This design was run with a modified .lib file in place of the original IHP SG13G2 PDK's. Gate delays, capacitances and power were changed (see the excerpt below), so these are not the results of the original IHP SG13G2. The PDK's .lef, .gds and wire RC files are unchanged.

--- src/rtl/clock_mode_controller_if.sv ---
// Controller bundle: debounced buttons and packed time/alarm in,
// counter strobes, display controls and alarm out.
interface clock_mode_controller_if;
  logic        btn_mode;
  logic        btn_inc;
  logic        alarm_arm;
  logic [23:0] time_bcd;
  logic [23:0] alarm_bcd;
  logic        sec_en;
  logic        min_en;
  logic        hour_en;
  logic        sec_clr;
  logic        amin_en;
  logic        ahour_en;
  logic        disp_sel;
  logic [5:0]  blink_mask;
  logic [2:0]  mode;
  logic        alarm_out;

  modport master (
    output btn_mode, btn_inc, alarm_arm,
    output time_bcd, alarm_bcd,
    input  sec_en, min_en, hour_en, sec_clr,
    input  amin_en, ahour_en,
    input  disp_sel, blink_mask, mode, alarm_out
  );

  modport slave (
    input  btn_mode, btn_inc, alarm_arm,
    input  time_bcd, alarm_bcd,
    output sec_en, min_en, hour_en, sec_clr,
    output amin_en, ahour_en,
    output disp_sel, blink_mask, mode, alarm_out
  );
endinterface

--- src/rtl/clock_mode_controller.sv ---
// Alarm-clock sequencer: 1 Hz prescaler, mode FSM, counter strobes, alarm.
// Define AUTO_REPEAT_EN for held-button auto-repeat in the set modes.
module clock_mode_controller #(
  parameter int unsigned TICK_DIV    = 100000000,
  parameter int unsigned ALARM_SECS  = 60,
  parameter int unsigned REPEAT_DLY  = 50000000,
  parameter int unsigned REPEAT_RATE = 20000000
) (
  input logic clk,
  input logic rst_n,
  clock_mode_controller_if.slave bus
);
  localparam int unsigned PW = $clog2(TICK_DIV);
  localparam int unsigned RW = $clog2(ALARM_SECS + 1);
  localparam logic [PW-1:0] PRE_LAST = PW'(TICK_DIV - 1);
  localparam logic [RW-1:0] RING_LAST = RW'(ALARM_SECS - 1);

  if (TICK_DIV < 2) begin : g_bad_div
    $error("TICK_DIV must be at least 2");
  end
  if (ALARM_SECS < 1) begin : g_bad_ring
    $error("ALARM_SECS must be at least 1");
  end
  if (REPEAT_DLY < 1 || REPEAT_RATE < 1) begin : g_bad_rep
    $error("REPEAT_DLY and REPEAT_RATE must be at least 1");
  end

  typedef enum logic [2:0] {
    RUN      = 3'd0,
    SET_HOUR = 3'd1,
    SET_MIN  = 3'd2,
    AL_HOUR  = 3'd3,
    AL_MIN   = 3'd4
  } state_t;

  state_t        state_q, state_d;
  logic [PW-1:0] pre_q;
  logic          blink_q;
  logic          btn_mode_q, btn_inc_q;
  logic          ring_q;
  logic [RW-1:0] ring_cnt_q;
  logic          sec_en_q, min_en_q, hour_en_q;
  logic          sec_clr_q, amin_en_q, ahour_en_q;

  logic tick, run, run_tick;
  logic mode_p, inc_p, rep_fire, inc_go;
  logic sec_wrap, min_wrap, sec_zero;
  logic ring_set, ring_clr, ring_end;
  logic [5:0] blink;

  assign tick     = (pre_q == PRE_LAST);
  assign run      = (state_q == RUN);
  assign run_tick = run && tick;
  assign mode_p   = bus.btn_mode && !btn_mode_q;
  assign inc_p    = bus.btn_inc && !btn_inc_q;
  assign inc_go   = (inc_p || rep_fire) && !mode_p;
  assign sec_wrap = (bus.time_bcd[7:0] == 8'h59);
  assign min_wrap = (bus.time_bcd[15:8] == 8'h59);
  assign sec_zero = (bus.time_bcd[7:0] == 8'h00);

`ifdef AUTO_REPEAT_EN
  logic [31:0] rep_cnt_q;
  logic        rep_on_q;
  logic        rep_hit;

  // First repeat after REPEAT_DLY, then every REPEAT_RATE while held
  assign rep_hit = bus.btn_inc && btn_inc_q &&
    (rep_on_q ? (rep_cnt_q == 32'(REPEAT_RATE))
              : (rep_cnt_q == 32'(REPEAT_DLY)));
  assign rep_fire = rep_hit && !run;

  always_ff @(posedge clk or negedge rst_n) begin
    if (!rst_n) begin
      rep_cnt_q <= '0;
      rep_on_q  <= 1'b0;
    end else if (!bus.btn_inc) begin
      rep_cnt_q <= '0;
      rep_on_q  <= 1'b0;
    end else if (inc_p) begin
      rep_cnt_q <= 32'd1;
      rep_on_q  <= 1'b0;
    end else if (rep_hit) begin
      rep_cnt_q <= 32'd1;
      rep_on_q  <= 1'b1;
    end else begin
      rep_cnt_q <= rep_cnt_q + 32'd1;
    end
  end
`else
  assign rep_fire = 1'b0;
`endif

  always_comb begin
    state_d = state_q;
    case (state_q)
      RUN:      if (mode_p && !ring_q) state_d = SET_HOUR;
      SET_HOUR: if (mode_p) state_d = SET_MIN;
      SET_MIN:  if (mode_p) state_d = AL_HOUR;
      AL_HOUR:  if (mode_p) state_d = AL_MIN;
      AL_MIN:   if (mode_p) state_d = RUN;
      default:  state_d = RUN;
    endcase
  end

  always_ff @(posedge clk or negedge rst_n) begin
    if (!rst_n) begin
      state_q    <= RUN;
      pre_q      <= '0;
      blink_q    <= 1'b0;
      btn_mode_q <= 1'b0;
      btn_inc_q  <= 1'b0;
    end else begin
      state_q    <= state_d;
      pre_q      <= tick ? '0 : pre_q + 1'b1;
      blink_q    <= blink_q ^ tick;
      btn_mode_q <= bus.btn_mode;
      btn_inc_q  <= bus.btn_inc;
    end
  end

  always_ff @(posedge clk or negedge rst_n) begin
    if (!rst_n) begin
      sec_en_q   <= 1'b0;
      min_en_q   <= 1'b0;
      hour_en_q  <= 1'b0;
      sec_clr_q  <= 1'b0;
      amin_en_q  <= 1'b0;
      ahour_en_q <= 1'b0;
    end else begin
      sec_en_q   <= run_tick;
      min_en_q   <= (run_tick && sec_wrap) ||
                    (state_q == SET_MIN && inc_go);
      hour_en_q  <= (run_tick && sec_wrap && min_wrap) ||
                    (state_q == SET_HOUR && inc_go);
      sec_clr_q  <= (state_q == SET_MIN) && mode_p;
      amin_en_q  <= (state_q == AL_MIN) && inc_go;
      ahour_en_q <= (state_q == AL_HOUR) && inc_go;
    end
  end

  assign ring_set = run_tick && bus.alarm_arm && sec_zero &&
                    (bus.time_bcd[23:8] == bus.alarm_bcd[23:8]);
  assign ring_end = ring_q && tick && (ring_cnt_q == RING_LAST);
  assign ring_clr = (ring_q && run && mode_p) || !bus.alarm_arm ||
                    (state_d != RUN) || ring_end;

  // Clear beats set when both land in the same cycle
  always_ff @(posedge clk or negedge rst_n) begin
    if (!rst_n) begin
      ring_q     <= 1'b0;
      ring_cnt_q <= '0;
    end else if (ring_clr) begin
      ring_q     <= 1'b0;
      ring_cnt_q <= '0;
    end else if (ring_set) begin
      ring_q     <= 1'b1;
      ring_cnt_q <= '0;
    end else if (ring_q && tick) begin
      ring_cnt_q <= ring_cnt_q + 1'b1;
    end
  end

  always_comb begin
    blink = '0;
    if (blink_q) begin
      unique case (1'b1)
        state_q == SET_HOUR, state_q == AL_HOUR: blink = 6'b110000;
        state_q == SET_MIN, state_q == AL_MIN:   blink = 6'b001100;
        default:                                 blink = '0;
      endcase
    end
  end

  assign bus.sec_en     = sec_en_q;
  assign bus.min_en     = min_en_q;
  assign bus.hour_en    = hour_en_q;
  assign bus.sec_clr    = sec_clr_q;
  assign bus.amin_en    = amin_en_q;
  assign bus.ahour_en   = ahour_en_q;
  assign bus.disp_sel   = (state_q == AL_HOUR) || (state_q == AL_MIN);
  assign bus.blink_mask = blink;
  assign bus.mode       = state_q;
  assign bus.alarm_out  = ring_q;
endmodule

--- src/flat_wrapper.sv ---
// flat-port wrapper written by rule: the top's interface ports become plain ports
module clock_mode_controller_flat 
#(
  parameter int unsigned TICK_DIV    = 100000000,
  parameter int unsigned ALARM_SECS  = 60,
  parameter int unsigned REPEAT_DLY  = 50000000,
  parameter int unsigned REPEAT_RATE = 20000000
)
  (clk, rst_n, bus_btn_mode, bus_btn_inc, bus_alarm_arm, bus_time_bcd, bus_alarm_bcd, bus_sec_en, bus_min_en, bus_hour_en, bus_sec_clr, bus_amin_en, bus_ahour_en, bus_disp_sel, bus_blink_mask, bus_mode, bus_alarm_out);
  clock_mode_controller_if bus_i ();
  input logic clk;
  input logic rst_n;
  input wire logic [$bits(bus_i.btn_mode)-1:0] bus_btn_mode;
  input wire logic [$bits(bus_i.btn_inc)-1:0] bus_btn_inc;
  input wire logic [$bits(bus_i.alarm_arm)-1:0] bus_alarm_arm;
  input wire logic [$bits(bus_i.time_bcd)-1:0] bus_time_bcd;
  input wire logic [$bits(bus_i.alarm_bcd)-1:0] bus_alarm_bcd;
  output wire logic [$bits(bus_i.sec_en)-1:0] bus_sec_en;
  output wire logic [$bits(bus_i.min_en)-1:0] bus_min_en;
  output wire logic [$bits(bus_i.hour_en)-1:0] bus_hour_en;
  output wire logic [$bits(bus_i.sec_clr)-1:0] bus_sec_clr;
  output wire logic [$bits(bus_i.amin_en)-1:0] bus_amin_en;
  output wire logic [$bits(bus_i.ahour_en)-1:0] bus_ahour_en;
  output wire logic [$bits(bus_i.disp_sel)-1:0] bus_disp_sel;
  output wire logic [$bits(bus_i.blink_mask)-1:0] bus_blink_mask;
  output wire logic [$bits(bus_i.mode)-1:0] bus_mode;
  output wire logic [$bits(bus_i.alarm_out)-1:0] bus_alarm_out;
  assign bus_i.btn_mode = bus_btn_mode;
  assign bus_i.btn_inc = bus_btn_inc;
  assign bus_i.alarm_arm = bus_alarm_arm;
  assign bus_i.time_bcd = bus_time_bcd;
  assign bus_i.alarm_bcd = bus_alarm_bcd;
  assign bus_sec_en = bus_i.sec_en;
  assign bus_min_en = bus_i.min_en;
  assign bus_hour_en = bus_i.hour_en;
  assign bus_sec_clr = bus_i.sec_clr;
  assign bus_amin_en = bus_i.amin_en;
  assign bus_ahour_en = bus_i.ahour_en;
  assign bus_disp_sel = bus_i.disp_sel;
  assign bus_blink_mask = bus_i.blink_mask;
  assign bus_mode = bus_i.mode;
  assign bus_alarm_out = bus_i.alarm_out;
  clock_mode_controller #(.TICK_DIV(TICK_DIV), .ALARM_SECS(ALARM_SECS), .REPEAT_DLY(REPEAT_DLY), .REPEAT_RATE(REPEAT_RATE)) u_core (.clk(clk), .rst_n(rst_n), .bus(bus_i));
endmodule
--- config.mk ---
export PLATFORM = ihp-sg13g2
export DESIGN_NAME = clock_mode_controller_flat
export DESIGN_NICKNAME = d
export VERILOG_FILES = /design/src/rtl/clock_mode_controller_if.sv /design/src/rtl/clock_mode_controller.sv /design/src/flat_wrapper.sv
export SDC_FILE = /design/constraint.sdc
export NUM_CORES = 1
export LEC_CHECK = 0
export BUFFER_PORTS_ARGS = -buffer_cell sg13g2_buf_2
export CAP_MARGIN = 5
export CORE_UTILIZATION = 45
export DETAILED_ROUTE_END_ITERATION = 7
export GPL_TIMING_DRIVEN = 0
export LIB_FILES = /design/modified/sg13g2_stdcell_typ_1p20V_25C.lib
export PLACE_DENSITY = 0.8
export SYNTH_ARGS = -nofsm -noshare
export SYNTH_HDL_FRONTEND = slang
export SYNTH_SLANG_ARGS = --single-unit
--- constraint.sdc ---
create_clock -name clk -period 2.36 [get_ports clk]
set_input_delay 0.472 -clock clk [delete_from_list [all_inputs] [get_ports clk]]
set_output_delay 0.472 -clock clk [all_outputs]
set_load 0.01 [all_outputs]
--- ihp-sg13g2_excerpts/config.mk ---
# From ihp-sg13g2/config.mk (excerpt)
# The design's config.mk overrides what is set with ?=.
export DONT_USE_CELLS += \
sg13g2_lgcp_1 \
sg13g2_sighold \
sg13g2_slgcp_1 \
sg13g2_dfrbp_2
export MIN_ROUTING_LAYER    ?= Metal2
export MAX_ROUTING_LAYER    ?= Metal5
--- ihp-sg13g2_excerpts/tech.lef ---
# From ihp-sg13g2/lef/sg13g2_tech.lef (excerpt)
LAYER Metal2
  TYPE ROUTING ;
  DIRECTION VERTICAL ;
  PITCH 0.48 ;
  WIDTH 0.20 ;
END Metal2
LAYER Metal3
  TYPE ROUTING ;
  DIRECTION HORIZONTAL ;
  PITCH 0.42 ;
  WIDTH 0.20 ;
END Metal3
LAYER Metal4
  TYPE ROUTING ;
  DIRECTION VERTICAL ;
  PITCH 0.48 ;
  WIDTH 0.20 ;
END Metal4
LAYER Metal5
  TYPE ROUTING ;
  DIRECTION HORIZONTAL ;
  PITCH 0.42 ;
  WIDTH 0.20 ;
END Metal5
# From ihp-sg13g2/lef/sg13g2_stdcell.lef (excerpt)
SITE CoreSite
  CLASS CORE ;
  SIZE 0.48 BY 3.78 ;
END CoreSite
--- ihp-sg13g2_excerpts/setRC.tcl ---
# From ihp-sg13g2/setRC.tcl (excerpt)
# Resistance in kohm and capacitance in pF, per um of wire. Final timing uses extracted values instead.
set_layer_rc -layer Metal2 -resistance 2.53519E-03 -capacitance 1.69121E-04
set_layer_rc -layer Metal3 -resistance 1.54329E-03 -capacitance 1.82832E-04
set_layer_rc -layer Metal4 -resistance 6.31424E-04 -capacitance 1.66454E-04
set_layer_rc -layer Metal5 -resistance 6.84051E-04 -capacitance 8.57431E-05
set_wire_rc -signal -resistance 2.07259E-03 -capacitance 1.73072E-04
set_wire_rc -clock -resistance 2.48603E-03 -capacitance 1.44812E-04
--- ihp-sg13g2_excerpts/modified/cells.lib ---
/* modified .lib (not the original values) */
/* An excerpt, not the whole library; the values are the modified ones that the flow read. Cells:
   for some kinds of gate, the type with the most total area after synthesis of run 1. It also
   covers part of the worst setup path after layout of run 1. Some of that path's arcs have their
   delay table, with only the index points near the path's slews and loads. The other tables are
   samples, cut to their first index points. Everything else is left out. */
/* /design/modified/sg13g2_stdcell_typ_1p20V_25C.lib (modified) */
library (sg13g2_stdcell_typ_1p20V_25C) {
  delay_model : table_lookup;
  capacitive_load_unit (1,pf);
  leakage_power_unit : "1pW";
  time_unit : "1ns";
  voltage_unit : "1V";
  nom_voltage : 1.2;
  power_lut_template (POWER_7x7ds1) {
    variable_1 : input_transition_time;
    variable_2 : total_output_net_capacitance;
  }
  lu_table_template (TIMING_DELAY_7x7ds1) {
    variable_1 : input_net_transition;
    variable_2 : total_output_net_capacitance;
  }
  power_lut_template (passive_POWER_7x1ds1) {
    variable_1 : input_transition_time;
  }
  cell (sg13g2_a21oi_1) {
    area : 9.072;
    cell_leakage_power : 215.217;
    pin (Y) {
      direction : "output";
      function : "!((A1*A2)+B1)";
      timing () {
        related_pin : "A1";
        timing_sense : negative_unate;
        timing_type : combinational;
        cell_rise (TIMING_DELAY_7x7ds1) {
          index_1 ("0.0186, 0.0966, 0.174");
          index_2 ("0.001, 0.0234");
          values ( \
            "0.0431574, 0.164407", \
            "0.066836, 0.194269", \
            "0.0797977, 0.219376" \
          );
        }
      }
    }
    pin (A1) {
      direction : "input";
      capacitance : 0.00244128;
      rise_capacitance : 0.0024186;
      fall_capacitance : 0.00246396;
    }
    pin (A2) {
      direction : "input";
      capacitance : 0.00247009;
      rise_capacitance : 0.00250761;
      fall_capacitance : 0.00243256;
    }
    pin (B1) {
      direction : "input";
      capacitance : 0.00233141;
      rise_capacitance : 0.00238853;
      fall_capacitance : 0.00227431;
    }
  }
  cell (sg13g2_and4_1) {
    area : 14.5152;
    cell_leakage_power : 141.275;
    pin (X) {
      direction : "output";
      function : "(A*B*C*D)";
      timing () {
        related_pin : "A";
        timing_sense : positive_unate;
        timing_type : combinational;
        cell_rise (TIMING_DELAY_7x7ds1) {
          index_1 ("0.0186, 0.0966");
          index_2 ("0.001, 0.0234, 0.039");
          values ( \
            "0.0887507, 0.153387, 0.18893", \
            "0.112211, 0.177382, 0.212862" \
          );
        }
      }
    }
    pin (A) {
      direction : "input";
      capacitance : 0.00189582;
      rise_capacitance : 0.00188512;
      fall_capacitance : 0.00190651;
    }
    pin (B) {
      direction : "input";
      capacitance : 0.00199663;
      rise_capacitance : 0.00202421;
      fall_capacitance : 0.00196905;
    }
    pin (C) {
      direction : "input";
      capacitance : 0.00199295;
      rise_capacitance : 0.00202798;
      fall_capacitance : 0.00195793;
    }
    pin (D) {
      direction : "input";
      capacitance : 0.00199932;
      rise_capacitance : 0.0020419;
      fall_capacitance : 0.00195674;
    }
  }
  cell (sg13g2_buf_1) {
    area : 7.2576;
    pin (X) {
      direction : "output";
      function : "A";
      timing () {
        related_pin : "A";
        timing_sense : positive_unate;
        timing_type : combinational;
        cell_rise (TIMING_DELAY_7x7ds1) {
          index_1 ("0.0186, 0.0966");
          index_2 ("0.001, 0.0234, 0.039, 0.0648");
          values ( \
            "0.0506949, 0.117621, 0.162069, 0.235435", \
            "0.0846338, 0.152213, 0.196733, 0.269984" \
          );
        }
      }
    }
    pin (A) {
      direction : "input";
      capacitance : 0.00172018;
      rise_capacitance : 0.00174247;
      fall_capacitance : 0.00169788;
    }
  }
  cell (sg13g2_buf_2) {
    area : 9.072;
    pin (X) {
      direction : "output";
      function : "A";
      timing () {
        related_pin : "A";
        timing_sense : positive_unate;
        timing_type : combinational;
        cell_rise (TIMING_DELAY_7x7ds1) {
          index_1 ("0.0186, 0.0966");
          index_2 ("0.001, 0.0468");
          values ( \
            "0.0571897, 0.128726", \
            "0.0953786, 0.168017" \
          );
        }
      }
    }
    pin (A) {
      direction : "input";
      capacitance : 0.00199064;
      rise_capacitance : 0.00202388;
      fall_capacitance : 0.0019574;
    }
  }
  cell (sg13g2_buf_8) {
    area : 23.5872;
    cell_leakage_power : 1032.11;
    pin (X) {
      direction : "output";
      function : "A";
    }
    pin (A) {
      direction : "input";
      capacitance : 0.00650999;
      rise_capacitance : 0.00661873;
      fall_capacitance : 0.00640127;
    }
  }
  cell (sg13g2_dfrbpq_1) {
    area : 48.9888;
    cell_leakage_power : 484.99;
    pin (Q) {
      direction : "output";
      function : "IQ";
      timing () {
        related_pin : "CLK";
        timing_sense : non_unate;
        timing_type : rising_edge;
        cell_rise (TIMING_DELAY_7x7ds1) {
          index_1 ("0.0186, 0.0966, 0.174");
          index_2 ("0.001, 0.0234, 0.039");
          values ( \
            "0.17038, 0.241496, 0.28871", \
            "0.211332, 0.283075, 0.330416", \
            "0.239312, 0.310923, 0.358251" \
          );
        }
      }
    }
    pin (CLK) {
      direction : "input";
      capacitance : 0.00312974;
      rise_capacitance : 0.00335537;
      fall_capacitance : 0.0028665;
      internal_power () {
        rise_power (passive_POWER_7x1ds1) {
          index_1 ("0.0186, 0.0966, 0.174");
          values ( \
            "0.0101631, 0.00980766, 0.00983195" \
          );
        }
      }
    }
    pin (D) {
      direction : "input";
      capacitance : 0.00160417;
      rise_capacitance : 0.00159277;
      fall_capacitance : 0.00161558;
    }
    pin (RESET_B) {
      direction : "input";
      capacitance : 0.00574793;
      rise_capacitance : 0.00575915;
      fall_capacitance : 0.00573857;
    }
    ff (IQ,IQN) {
      clear : "RESET_B'";
      clocked_on : "CLK";
      next_state : "D";
    }
  }
  cell (sg13g2_inv_1) {
    area : 5.4432;
    cell_leakage_power : 124.116;
    pin (Y) {
      direction : "output";
      function : "!(A)";
      timing () {
        related_pin : "A";
        timing_sense : negative_unate;
        timing_type : combinational;
        cell_rise (TIMING_DELAY_7x7ds1) {
          index_1 ("0.0186, 0.0966");
          index_2 ("0.001, 0.0234");
          values ( \
            "0.0189195, 0.0781051", \
            "0.0366467, 0.117189" \
          );
        }
      }
    }
    pin (A) {
      direction : "input";
      capacitance : 0.00272408;
      rise_capacitance : 0.00277324;
      fall_capacitance : 0.00267492;
    }
  }
  cell (sg13g2_mux2_1) {
    area : 18.144;
    cell_leakage_power : 325.167;
    pin (X) {
      direction : "output";
      function : "(!S*A0)+(S*A1)";
      timing () {
        related_pin : "A0";
        timing_sense : positive_unate;
        timing_type : combinational;
        cell_rise (TIMING_DELAY_7x7ds1) {
          index_1 ("0.0186, 0.0966");
          index_2 ("0.001, 0.0234");
          values ( \
            "0.0855388, 0.162", \
            "0.12399, 0.200812" \
          );
        }
      }
    }
    pin (A0) {
      direction : "input";
      capacitance : 0.00266933;
      rise_capacitance : 0.00271009;
      fall_capacitance : 0.00262856;
    }
    pin (A1) {
      direction : "input";
      capacitance : 0.00276923;
      rise_capacitance : 0.00280982;
      fall_capacitance : 0.00272863;
    }
    pin (S) {
      direction : "input";
      capacitance : 0.0048483;
      rise_capacitance : 0.00489273;
      fall_capacitance : 0.00480387;
    }
  }
  cell (sg13g2_nand4_1) {
    area : 10.8864;
    cell_leakage_power : 152.925;
    pin (Y) {
      direction : "output";
      function : "!(A*B*C*D)";
      timing () {
        related_pin : "A";
        timing_sense : negative_unate;
        timing_type : combinational;
        cell_rise (TIMING_DELAY_7x7ds1) {
          index_1 ("0.0186, 0.0966");
          index_2 ("0.001, 0.0234");
          values ( \
            "0.0198957, 0.0662493", \
            "0.0383435, 0.0978185" \
          );
        }
      }
      internal_power () {
        related_pin : "D";
        rise_power (POWER_7x7ds1) {
          index_1 ("0.0186, 0.0966");
          index_2 ("0.001, 0.0234, 0.039");
          values ( \
            "0.00282173, 0.0027764, 0.00277317", \
            "0.00257728, 0.00267582, 0.00261417" \
          );
        }
      }
    }
    pin (A) {
      direction : "input";
      capacitance : 0.00324426;
      rise_capacitance : 0.00327979;
      fall_capacitance : 0.00320873;
    }
    pin (B) {
      direction : "input";
      capacitance : 0.00340168;
      rise_capacitance : 0.00351089;
      fall_capacitance : 0.00329247;
    }
    pin (C) {
      direction : "input";
      capacitance : 0.00342285;
      rise_capacitance : 0.00354641;
      fall_capacitance : 0.00329928;
    }
    pin (D) {
      direction : "input";
      capacitance : 0.00338925;
      rise_capacitance : 0.00352704;
      fall_capacitance : 0.00325148;
    }
  }
  cell (sg13g2_nor2_1) {
    area : 7.2576;
    cell_leakage_power : 165.847;
    pin (Y) {
      direction : "output";
      function : "!(A+B)";
    }
    pin (A) {
      direction : "input";
      capacitance : 0.00231092;
      rise_capacitance : 0.00228926;
      fall_capacitance : 0.00233258;
    }
    pin (B) {
      direction : "input";
      capacitance : 0.00221849;
      rise_capacitance : 0.00227451;
      fall_capacitance : 0.00216246;
    }
  }
  cell (sg13g2_nor3_1) {
    area : 9.072;
    pin (Y) {
      direction : "output";
      function : "!(A+B+C)";
      timing () {
        related_pin : "C";
        timing_sense : negative_unate;
        timing_type : combinational;
        cell_rise (TIMING_DELAY_7x7ds1) {
          index_1 ("0.0186, 0.0966");
          index_2 ("0.001, 0.0234, 0.039");
          values ( \
            "0.0351808, 0.163778, 0.251211", \
            "0.0511539, 0.182605, 0.270381" \
          );
        }
      }
    }
    pin (A) {
      direction : "input";
      capacitance : 0.00228834;
      rise_capacitance : 0.0022573;
      fall_capacitance : 0.00231938;
    }
    pin (B) {
      direction : "input";
      capacitance : 0.00229692;
      rise_capacitance : 0.00228961;
      fall_capacitance : 0.00230423;
    }
    pin (C) {
      direction : "input";
      capacitance : 0.00220306;
      rise_capacitance : 0.0022619;
      fall_capacitance : 0.00214422;
    }
  }
  cell (sg13g2_o21ai_1) {
    area : 9.072;
    cell_leakage_power : 178.562;
    pin (Y) {
      direction : "output";
      function : "!((A1+A2)*B1)";
      timing () {
        related_pin : "A1";
        timing_sense : negative_unate;
        timing_type : combinational;
        cell_rise (TIMING_DELAY_7x7ds1) {
          index_1 ("0.0186, 0.0966");
          index_2 ("0.001, 0.0234, 0.039");
          values ( \
            "0.0501311, 0.16772, 0.248238", \
            "0.0715112, 0.192024, 0.272754" \
          );
        }
      }
    }
    pin (A1) {
      direction : "input";
      capacitance : 0.00367499;
      rise_capacitance : 0.00377596;
      fall_capacitance : 0.00357402;
    }
    pin (A2) {
      direction : "input";
      capacitance : 0.00364125;
      rise_capacitance : 0.00384502;
      fall_capacitance : 0.00343749;
    }
    pin (B1) {
      direction : "input";
      capacitance : 0.0034985;
      rise_capacitance : 0.00359659;
      fall_capacitance : 0.00340041;
    }
  }
  cell (sg13g2_or4_1) {
    area : 14.5152;
    cell_leakage_power : 116.662;
    pin (X) {
      direction : "output";
      function : "(A+B+C+D)";
      timing () {
        related_pin : "A";
        timing_sense : positive_unate;
        timing_type : combinational;
        cell_rise (TIMING_DELAY_7x7ds1) {
          index_1 ("0.0186, 0.0966, 0.174");
          index_2 ("0.001, 0.0234, 0.039");
          values ( \
            "0.049987, 0.101521, 0.134218", \
            "0.0818662, 0.133287, 0.165995", \
            "0.103895, 0.15623, 0.188819" \
          );
        }
      }
    }
    pin (A) {
      direction : "input";
      capacitance : 0.00271724;
      rise_capacitance : 0.00273107;
      fall_capacitance : 0.00270341;
    }
    pin (B) {
      direction : "input";
      capacitance : 0.00262201;
      rise_capacitance : 0.00265886;
      fall_capacitance : 0.00258516;
    }
    pin (C) {
      direction : "input";
      capacitance : 0.00258761;
      rise_capacitance : 0.00264114;
      fall_capacitance : 0.00253409;
    }
    pin (D) {
      direction : "input";
      capacitance : 0.0025014;
      rise_capacitance : 0.0026109;
      fall_capacitance : 0.00239191;
    }
  }
  cell (sg13g2_tielo) {
    area : 7.2576;
    cell_leakage_power : 60.1619;
    pin (L_LO) {
      direction : "output";
      function : "0";
    }
  }
  cell (sg13g2_xnor2_1) {
    area : 14.5152;
    cell_leakage_power : 239.563;
    pin (Y) {
      direction : "output";
      function : "!(A^B)";
      timing () {
        related_pin : "A";
        timing_sense : non_unate;
        timing_type : combinational;
        cell_fall (TIMING_DELAY_7x7ds1) {
          index_1 ("0.0966, 0.174");
          index_2 ("0.001, 0.0234");
          values ( \
            "0.0748418, 0.175117", \
            "0.0930635, 0.206035" \
          );
        }
      }
      internal_power () {
        related_pin : "B";
        rise_power (POWER_7x7ds1) {
          index_1 ("0.0186, 0.0966, 0.174");
          index_2 ("0.001, 0.0234");
          values ( \
            "0.0114547, 0.0114071", \
            "0.0109692, 0.0111962", \
            "0.0109772, 0.0112162" \
          );
        }
      }
    }
    pin (A) {
      direction : "input";
      capacitance : 0.004385;
      rise_capacitance : 0.00441088;
      fall_capacitance : 0.00435911;
    }
    pin (B) {
      direction : "input";
      capacitance : 0.00396888;
      rise_capacitance : 0.0039855;
      fall_capacitance : 0.00395227;
    }
  }
}
Results with the modified .lib:
* Use of the excerpt's cells after synthesis of run 1
** Cells by type
- dfrbpq_1 :: number 46, area 2253.5 um^2
- xnor2_1 :: number 36, area 522.5 um^2
- nand4_1 :: number 24, area 261.3 um^2
- nor2_1 :: number 25, area 181.4 um^2
- buf_8 :: number 4, area 94.3 um^2
- and4_1 :: number 6, area 87.1 um^2
- inv_1 :: number 12, area 65.3 um^2
- o21ai_1 :: number 7, area 63.5 um^2
- buf_1 :: number 8, area 58.1 um^2
- nor3_1 :: number 6, area 54.4 um^2
- or4_1 :: number 2, area 29.0 um^2
- buf_2 :: number 3, area 27.2 um^2
- a21oi_1 :: number 2, area 18.1 um^2
- mux2_1 :: number 1, area 18.1 um^2
- tielo :: number 1, area 7.3 um^2
- types not in the excerpt (16) :: number 80, area 885.4 um^2
- all cells :: number 263, area 4626.7 um^2

* Cell delays on the worst setup path of the routed design of run 1
Extracted parasitics: loads include the wires, and delays are computed at the effective capacitance, not at the whole load.
** Launch
- Path type :: register to output
- Launch clock arrival :: 0.2268 ns
** Arcs
- dfrbpq_1 :: arc CLK to Q, transitions rise to rise, input wire delay 0.0000 ns, input slew 0.0501 ns, load 0.0065 pF, cell delay 0.2044 ns
- buf_1 :: arc A to X, transitions rise to rise, input wire delay 0.0001 ns, input slew 0.0402 ns, load 0.0071 pF, cell delay 0.0784 ns
- buf_1 :: arc A to X, transitions rise to rise, input wire delay 0.0001 ns, input slew 0.0391 ns, load 0.0334 pF, cell delay 0.1548 ns
- xnor2_1 :: arc A to Y, transitions rise to fall, input wire delay 0.0006 ns, input slew 0.1445 ns, load 0.0046 pF, cell delay 0.1032 ns
- nor3_1 :: arc C to Y, transitions fall to rise, input wire delay 0.0000 ns, input slew 0.0555 ns, load 0.0087 pF, cell delay 0.0875 ns
- buf_1 :: arc A to X, transitions rise to rise, input wire delay 0.0001 ns, input slew 0.0929 ns, load 0.0028 pF, cell delay 0.0883 ns
- buf_2 :: arc A to X, transitions rise to rise, input wire delay 0.0000 ns, input slew 0.0248 ns, load 0.0129 pF, cell delay 0.0787 ns
** End of the path
- Data arrival time :: 1.0230 ns
- Required time :: 1.8880 ns
- Setup slack :: 0.8650 ns

Results with the modified .lib:
==> results of run 1 <==
logic make-up after synthesis:
kind of cell | synth area share
compound gates | 0.0239
xor+xnor | 0.151
buf+inv | 0.0561
flops | 0.487
mux | 0.00392
other cells | 0.00157
simple gates | 0.277
final timing paths:
path	end	slack (ps)	cells past startpoint
min in group asynchronous	u_core.ring_cnt_q[4]$_DFFE_PN0P_	450	1
max reg2reg	u_core.pre_q[15]$_DFF_PN0_	1010	8
max in group asynchronous	u_core.bus.mode[1]$_DFF_PN0_	1300	3
max	bus_blink_mask[3]	860	6
min	u_core.bus.amin_en$_DFF_PN0_	310	2
min reg2reg	u_core.bus.amin_en$_DFF_PN0_	310	2
stage by stage:
step	instance area [sq um]	power, mW	std cells	hold slack [ps]	util
after floorplan	4630	1.13	264	282	-
after global placement	5170	1.20	323	298	0.522
after detailed placement	5260	1.22	336	300	0.531
after CTS	5420	1.56	347	316	0.547
after global routing	5420	1.61	347	316	0.547
final	5420	1.55	347	313	0.547
routing by layer:
metal	routed length, um	share of wire	vias up
Metal1	-	-	1111
Metal2	4400	0.52	895
Metal3	3790	0.45	34
Metal4	211	0.025	2
Metal5	6	0.00071	-
state kept, by name, summed over array words and instances, names as in the netlist:
register              flops
u_core.pre_q             27
u_core.ring_cnt_q         6
u_core.bus.mode           3
u_core.blink_q            1
u_core.btn_inc_q          1
u_core.btn_mode_q         1
u_core.bus.ahour_en       1
u_core.bus.alarm_out      1
u_core.bus.amin_en        1
u_core.bus.hour_en        1
u_core.bus.min_en         1
u_core.bus.sec_clr        1
u_core.bus.sec_en         1
layout by cell type, fill, tap and decap left out, drive strengths merged:
| cell | n |
|---|---|
| nand3 | 12 |
| a21o | 1 |
| o21ai | 7 |
| and3 | 3 |
| buf | 99 |
| or4 | 2 |
| nand3b | 3 |
| nand2b | 2 |
| and4 | 6 |
| nor2b | 4 |
| mux2 | 1 |
| nor2 | 25 |
| or2 | 1 |
| inv | 12 |
| nor4 | 13 |
| nand2 | 12 |
| and2 | 9 |
| xnor2 | 36 |
| dfrbpq | 46 |
| nor3 | 12 |
| xor2 | 12 |
| tielo | 2 |
| a21oi | 3 |
| nand4 | 24 |
cell type report:
cell class	instances	area share
buffer	16	0.0358
sequential	46	0.416
clock buffer	11	0.0294
multi-input combinational	188	0.388
inverter	12	0.0120
timing repair buffer	72	0.116
tie	2	0.00268
power by group:
group          internal (mW)  total (mW)  switching, mW
sequential             0.992       0.997        0.00533
combinational         0.0966       0.206          0.109
clock                  0.176       0.348          0.172
critical path, delay by kind of cell, from the launching register on:
kind | cells | cell delay [ps]
xor+xnor | 1 | 100
buf+inv | 4 | 400
simple gates | 1 | 90
flops | 1 | 200
==> impl_metrics.ini, run 1 <==
[worst_hold_path]
hold_class = reg -> reg
holdCritStartpoint = u_core.btn_inc_q$_DFF_PN0_

[synthesis]
synth_most_common_cell = dfrbpq_1
synth_area_sq_um = 4630
ys_top_cells_by_count = 46 x dfrbpq_1, 36 x xnor2_1, 25 x nor2_1
yosys.area.top_type = dfrbpq_1
yosysSeqAreaShare = 0.487
ys.flop_type = dfrbpq_1
ys_ff_latch = 46
yosys.cell_types.count = 31
yosysTopAreaCellShare = 0.487
syn_inst = 263
yosys-top-cells-area = dfrbpq_1 49%, xnor2_1 11%, nand4_1 5.6%, nor2_1 3.9%, xor2_1 3.8%
ys_warn_count = 1
syn_area_per_cell_sq_um = 17.6

[floorplan]
die_w_um = 136
io_pins = 70
num_rows = 26
die_h_um = 136
num_tap_cells = 0
dieArea_sq_um = 18600
core_area_sq_um = 9910
initial_utilization = 0.467

[cts]
clk_path_buf_depth = 2
clkSinkCount = 46
path_clk_slew_ps = 50
htreeDepth = 3
cts_tree = built
clk-insertion-delay-late_ps = 230
cts_buffers = 9
hold_buffers = 0
postCtsSetupBuffers = 0
cts_resized = 0
clockRootBuffer = buf_4

[cells_and_area]
drive_above_1_share = 0.254
seq_area_sq_um = 2250
nets = 400
areaGrowthSynthToFinish_pct = 17.2
n_antenna_cell = 0
nFillCells = 548
multi_input_area_sq_um = 2110

[critical_path]
crit_start = u_core.bus.mode[2]$_DFF_PN0_
crit_top_cell = buf_1
cpMaxStageDelayCell = dfrbpq_1
critPathKind = reg -> out
cp-start-kind = flip-flop
crit_arrival_ps = 1020
path_cells = buf_1 -> buf_1 -> xnor2_1 -> nor3_1 -> buf_1 -> buf_2
max_stage_delay_ps = 200
cp-end-kind = output pin
worstReg2RegStart = u_core.pre_q[22]$_DFF_PN0_
cp_max_fo = 8
worstPathRequired_ps = 1890

[routing]
vias = 2042
wire_per_inst_um = 24.2
vias_per_cell = 5.88
drt_iter0_drc = 104
antenna_left = 0
finalWirelength_um = 8410
drtPass1Iterations = 4
post-route-drc-count = 0

[placed_design]
port_buffers = 59
hpwl_um = 6840
place.gp.congestion = 0.611
place_ws_ps = 1020

[pwr]
p_leak_nw = 339
pwr_density_cell_nw_per_um2 = 286
ir_worst_vdd_uv = 3100

[sta]
slew_viol_final = 0
period_needed_ps = 1500
fanout_violations = 0
fmax_mhz = 669
tightestPinTransition_ps = 264
post-route-period-util = 0.633
slew_headroom = 0.895
timing.final.ws_setup_ps = 865
hold_viol = 0
tns_ps = 0
finalSetupViolations = 0
clock_skew_ps = 7.59
rsz0062_at_grt = no

[grt]
grt_pass1_vias = 2184
antenna_found_initial = 0
grt_pass1_wl_um = 13600
top_usage_layer = Metal2
grt_util_metal4 = 0
track_usage = 0.0664
grt_overflow_total = 0
grt_max_degree = 9
grtUsagemetal3 = 0.106
grt_use_metal2 = 0.166

[status]
outcome = complete, no violations

[run]
maxCapViolCount = 0
Note: power is estimated with default switching activity, not from simulation.
==> run 2, diff against run 1 <==
--- a/config.mk
+++ b/config.mk
@@ -11,7 +11,7 @@
 export DETAILED_ROUTE_END_ITERATION = 7
 export GPL_TIMING_DRIVEN = 0
 export LIB_FILES = /design/modified/sg13g2_stdcell_typ_1p20V_25C.lib
-export PLACE_DENSITY = 0.8
+export PLACE_DENSITY = 0.82
 export SYNTH_ARGS = -nofsm -noshare
 export SYNTH_HDL_FRONTEND = slang
 export SYNTH_SLANG_ARGS = --single-unit
==> constraint.sdc (replaced) <==
create_clock -name clk -period 1.29 [get_ports clk]
set_input_delay 0.258 -clock clk [delete_from_list [all_inputs] [get_ports clk]]
set_output_delay 0.258 -clock clk [all_outputs]
set_load 0.01 [all_outputs]
Results with the modified .lib:
==> impl_metrics.ini, run 2 (synthesized netlist as in run 1, its figures left out) <==
[grt]
grt_pass1_vias = 2139
grt_overflow_total = 0
grt_pass1_wl_um = 13600
antenna_found_initial = 0
grt_max_degree = 9
track_usage = 0.0664

[critical_path]
crit_arrival_ps = 1320
critPathBufInv = 3
cp-start-kind = flip-flop
cp_max_fo = 8
regToRegSetupSlack_ps = 60
cp-end-kind = flip-flop
path_cells = nand3_1 -> or4_1 -> buf_4 -> buf_2 -> nor4_2 -> buf_8 -> nand4_1 -> o21ai_1
worstReg2RegStart = u_core.pre_q[23]$_DFF_PN0_
rr_worst_depth = 8
max_stage_delay_ps = 230
reg2reg_to = u_core.bus.hour_en$_DFF_PN0_
cpMaxStageDelayCell = dfrbpq_1
cp_top_family = simple AND/OR/NAND/NOR gates
critPathKind = reg -> reg
worstPathRequired_ps = 1380

[pwr]
pwr_density_cell_nw_per_um2 = 518
p_leak_nw = 335
power_mw = 2.84
ir_worst_vdd_uv = 13600

[floorplan]
num_rows = 26
core_area_sq_um = 9910
io_pins = 70
num_tap_cells = 0
die_w_um = 136
die_h_um = 136
initial_utilization = 0.467
dieArea_sq_um = 18600

[cts]
cts_buffers = 9
htreeDepth = 3
clockRootBuffer = buf_4
hold_buffers = 0
cts_tree = built
clk_path_buf_depth = 2
path_clk_slew_ps = 50
clkSinkCount = 46
clk-insertion-delay-late_ps = 230

[cells_and_area]
areaGrowthSynthToFinish_pct = 18.7
seq_area_sq_um = 2260
nFillCells = 541
largest_reg_flops = 27
drive_above_1_share = 0.266
final_common_cell = buf_2
fin_util = 0.555
multi_input_area_sq_um = 2110
n_antenna_cell = 0
nets = 406
final_cell_mix = 65 x buf_2, 45 x dfrbpq_1, 36 x xnor2_1
largest_register = u_core.pre_q

[routing]
vias = 2082
wire_per_inst_um = 23.9
vias_per_cell = 5.90
post-route-drc-count = 0
drtPass1Iterations = 4
finalWirelength_um = 8450
antenna_left = 0
drt_iter0_drc = 91

[sta]
tightestPinTransition_ps = 259
fanout_violations = 0
hold_viol = 0
slew_headroom = 0.897
clock_skew_ps = 8.48
period_needed_ps = 1230
finalSetupViolations = 0
fmax_mhz = 815
slew_viol_final = 0
rsz0062_at_grt = yes
post-route-period-util = 0.951
tns_ps = 0

[placed_design]
hpwl_um = 6760
place.gp.congestion = 0.627
port_buffers = 59

[worst_hold_path]
whs_path_depth = 1
holdCritStartpoint = bus_btn_inc
hold_class = in -> reg
holdPathEnd = u_core.btn_inc_q$_DFF_PN0_

[status]
outcome = complete, no violations

[run]
maxCapViolCount = 0
run 2: per-stage QoR:
step                      cell area, sq um  hold slack [ps]  cells  setup WS, ps
after global placement                5170              297    323           141
after global routing                  5490              105    353         -28.8
after floorplan                       4630              282    264           277
after CTS                             5450              116    351          11.9
final                                 5490              130    353          62.6
after detailed placement              5270              299    337         -66.9
run 2: how the worst max path moves through the flow:
stage                     cells after the start                          endpoint                       start  slack [ps]
after global placement                        1      u_core.bus.mode[1]$_DFF_PN0_                       rst_n         140
after global routing                          8      u_core.bus.hour_en$_DFF_PN0_  u_core.pre_q[23]$_DFF_PN0_         -30
after CTS                                     8      u_core.bus.hour_en$_DFF_PN0_  u_core.pre_q[22]$_DFF_PN0_          10
final                                         8      u_core.bus.hour_en$_DFF_PN0_  u_core.pre_q[23]$_DFF_PN0_          60
after detailed placement                      8        u_core.pre_q[15]$_DFF_PN0_  u_core.pre_q[22]$_DFF_PN0_         -70
after floorplan                               7  u_core.bus.alarm_out$_DFFE_PN0P_  u_core.pre_q[22]$_DFF_PN0_         280
run 2: power breakdown:
| part | switching [mW] | total [mW] | internal [mW] |
|---|---|---|---|
| logic | 0.200 | 0.379 | 0.178 |
| clock network | 0.319 | 0.641 | 0.322 |
| registers | 0.00994 | 1.82 | 1.81 |
run 2: layer usage:
metal	global-route usage	vias up	wire [um]
Metal1	-	1130	-
Metal3	0.105	41	3760
Metal5	0	-	15
Metal2	0.168	909	4400
Metal4	0	2	271
run 2: worst reg2reg max path: cells and delay by family, from the launching register on:
family | cells | stage delay (ps)
compound gates | 1 | 90
flops | 1 | 230
buf+inv | 3 | 310
simple gates | 4 | 460
run 2: layout make-up:
type,count,share of cell area
Buffer,16,0.0353
Tie cell,2,0.00264
Clock buffer,11,0.0291
Sequential cell,46,0.411
Inverter,12,0.0119
Timing Repair Buffer,78,0.126
Multi-Input combinational cell,188,0.384
run 2: repair_timing:
item | 4_1_cts | 5_1_grt
setup buffers | 3 | 2
gates resized for setup | 0 | 6
pin swaps | 2 | 1
endpoints found under the hold margin | 0 | 0
endpoints found under the setup margin | 20 | 24
==> run 3, diff against run 2 <==
--- a/config.mk
+++ b/config.mk
@@ -7,11 +7,13 @@
 export LEC_CHECK = 0
 export BUFFER_PORTS_ARGS = -buffer_cell sg13g2_buf_2
 export CAP_MARGIN = 5
+export CORE_ASPECT_RATIO = 2
 export CORE_UTILIZATION = 45
 export DETAILED_ROUTE_END_ITERATION = 7
 export GPL_TIMING_DRIVEN = 0
 export LIB_FILES = /design/modified/sg13g2_stdcell_typ_1p20V_25C.lib
 export PLACE_DENSITY = 0.82
+export SETUP_SLACK_MARGIN = 0.15
 export SYNTH_ARGS = -nofsm -noshare
 export SYNTH_HDL_FRONTEND = slang
 export SYNTH_SLANG_ARGS = --single-unit
Results with the modified .lib:
==> impl_metrics.ini, run 3 (synthesized netlist as in run 1, its figures left out) <==
[pwr]
pwr_density_cell_nw_per_um2 = 562
power.share.switching = 0.181
p_sw_mw = 0.586
power_frac_seq = 0.570
p_leak_nw = 331
pwr-share-clk = 0.290
comb_power_share = 0.140
power_mw = 3.23
p_int_mw = 2.65
ir_worst_vdd_uv = 6620

[critical_path]
crit_top_cell = buf_8
cp_max_fo = 8
max_stage_delay_ps = 210
cp_top_family = simple AND/OR/NAND/NOR gates
cp-end-kind = flip-flop
critPathBufInv = 4
worstPathRequired_ps = 1340
path_cells = nand3_1 -> or4_1 -> buf_4 -> buf_8 -> nor4_2 -> buf_2 -> and4_1 -> buf_8 -> nor3_2
crit_arrival_ps = 1180
critPathKind = reg -> reg
cpMaxStageDelayCell = dfrbpq_2
cp-start-kind = flip-flop

[placed_design]
postPlaceCellArea_sq_um = 5260
place_ws_ps = -64.1
hpwl_um = 7480
port_buffers = 59
place.gp.congestion = 0.591

[sta]
hold_viol = 0
rsz0062_at_grt = yes
clock_skew_ps = 4.37
tightestPinTransition_ps = 273
post-route-period-util = 0.878
fanout_violations = 0
period_needed_ps = 1130
slew_headroom = 0.891
timing.final.ws_setup_ps = 157
fmax_mhz = 883
slew_viol_final = 0
finalSetupViolations = 0
tns_ps = 0

[floorplan]
num_rows = 37
die_h_um = 178
num_tap_cells = 0
initial_utilization = 0.466
die_w_um = 107
io_pins = 70
dieArea_sq_um = 19000
core_area_sq_um = 9940

[grt]
track_usage = 0.0731
grt_max_degree = 9
grt_pass1_wl_um = 14700
antenna_found_initial = 0
grt_pass1_vias = 2136
grt_overflow_total = 0

[routing]
vias_per_cell = 6.12
antenna_left = 0
wire_per_inst_um = 26.2
drtPass1Iterations = 4
vias = 2235
finalWirelength_um = 9580
post-route-drc-count = 0
drt_iter0_drc = 219

[cts]
clk_path_buf_depth = 2
cts_buffers = 9
clkSinkCount = 46
clockRootBuffer = buf_8
hold_buffers = 0
cts_tree = built
clk-insertion-delay-late_ps = 170
htreeDepth = 3
path_clk_slew_ps = 30

[cells_and_area]
multi_input_area_sq_um = 2120
seq_area_sq_um = 2270
n_antenna_cell = 0
largest_register = u_core.pre_q
final_cell_mix = 67 x buf_2, 38 x dfrbpq_1, 36 x xnor2_1
final_area_sq_um = 5760
drive_above_1_share = 0.299
areaGrowthSynthToFinish_pct = 24.4
nets = 418
nFillCells = 536
final_common_cell = buf_2
fin_util = 0.579
largest_reg_flops = 27

[run]
maxCapViolCount = 0

[status]
outcome = complete, no violations

[worst_hold_path]
hold_class = in -> reg
## run 3: cell types whose count changed in the layout (fill, tap and decap cells not counted), moves of 2 or more
cell / previous run / this run
buf_1: 23 / 29
buf_2: 65 / 67
buf_4: 12 / 3
buf_8: 5 / 18
dfrbpq_1: 45 / 38
dfrbpq_2: 1 / 8
## run 3: worst paths after layout
check | from | end | slack [ps] | cells past startpoint
min reg2reg | u_core.pre_q[3]$_DFF_PN0_ | u_core.pre_q[3]$_DFF_PN0_ | 310 | 1
min | bus_btn_inc | u_core.btn_inc_q$_DFF_PN0_ | 190 | 1
max reg2reg | u_core.pre_q[23]$_DFF_PN0_ | u_core.ring_cnt_q[0]$_DFFE_PN0P_ | 160 | 9
min in group asynchronous | rst_n | u_core.pre_q[9]$_DFF_PN0_ | 460 | 2
max | u_core.pre_q[23]$_DFF_PN0_ | u_core.ring_cnt_q[0]$_DFFE_PN0P_ | 160 | 9
max in group asynchronous | rst_n | u_core.pre_q[21]$_DFF_PN0_ | 380 | 3
## run 3: area by class of cell
cell class	instances	area share
clock buffers	11	0.0419
tie cells	2	0.00252
plain buffers	16	0.0397
multi-input cells	188	0.369
flip-flops and latches	46	0.394
repair buffers	90	0.142
inverters	12	0.0113
## run 3: routing by layer
layer,up-vias,wire (um),GRT usage
Metal2,997,5610,0.214
Metal1,1152,-,-
Metal5,-,0,0
Metal3,86,3400,0.0892
Metal4,0,572,0.00224
## run 3: through the flow
step	std cells	hold slack (ps)
2_1_floorplan	264	282
3_3_place_gp	323	295
3_5_place_dp	335	301
4_1_cts	356	182
5_1_grt	365	174
6_report	365	188
## run 3: power groups by stage
stage	registers (mW)	logic (mW)	clock network (mW)
floorplan	1.86	0.199	0
global placement	1.85	0.355	0
detailed placement	1.85	0.382	0
CTS	1.84	0.423	0.949
global route	1.84	0.493	0.998
finish	1.84	0.452	0.938
## run 3: what timing repair did
item | 4_1_cts | 5_1_grt
pin swaps | 4 | 2
setup buffers | 10 | 9
gates resized for setup | 22 | 4
endpoints found under the setup margin | 30 | 22
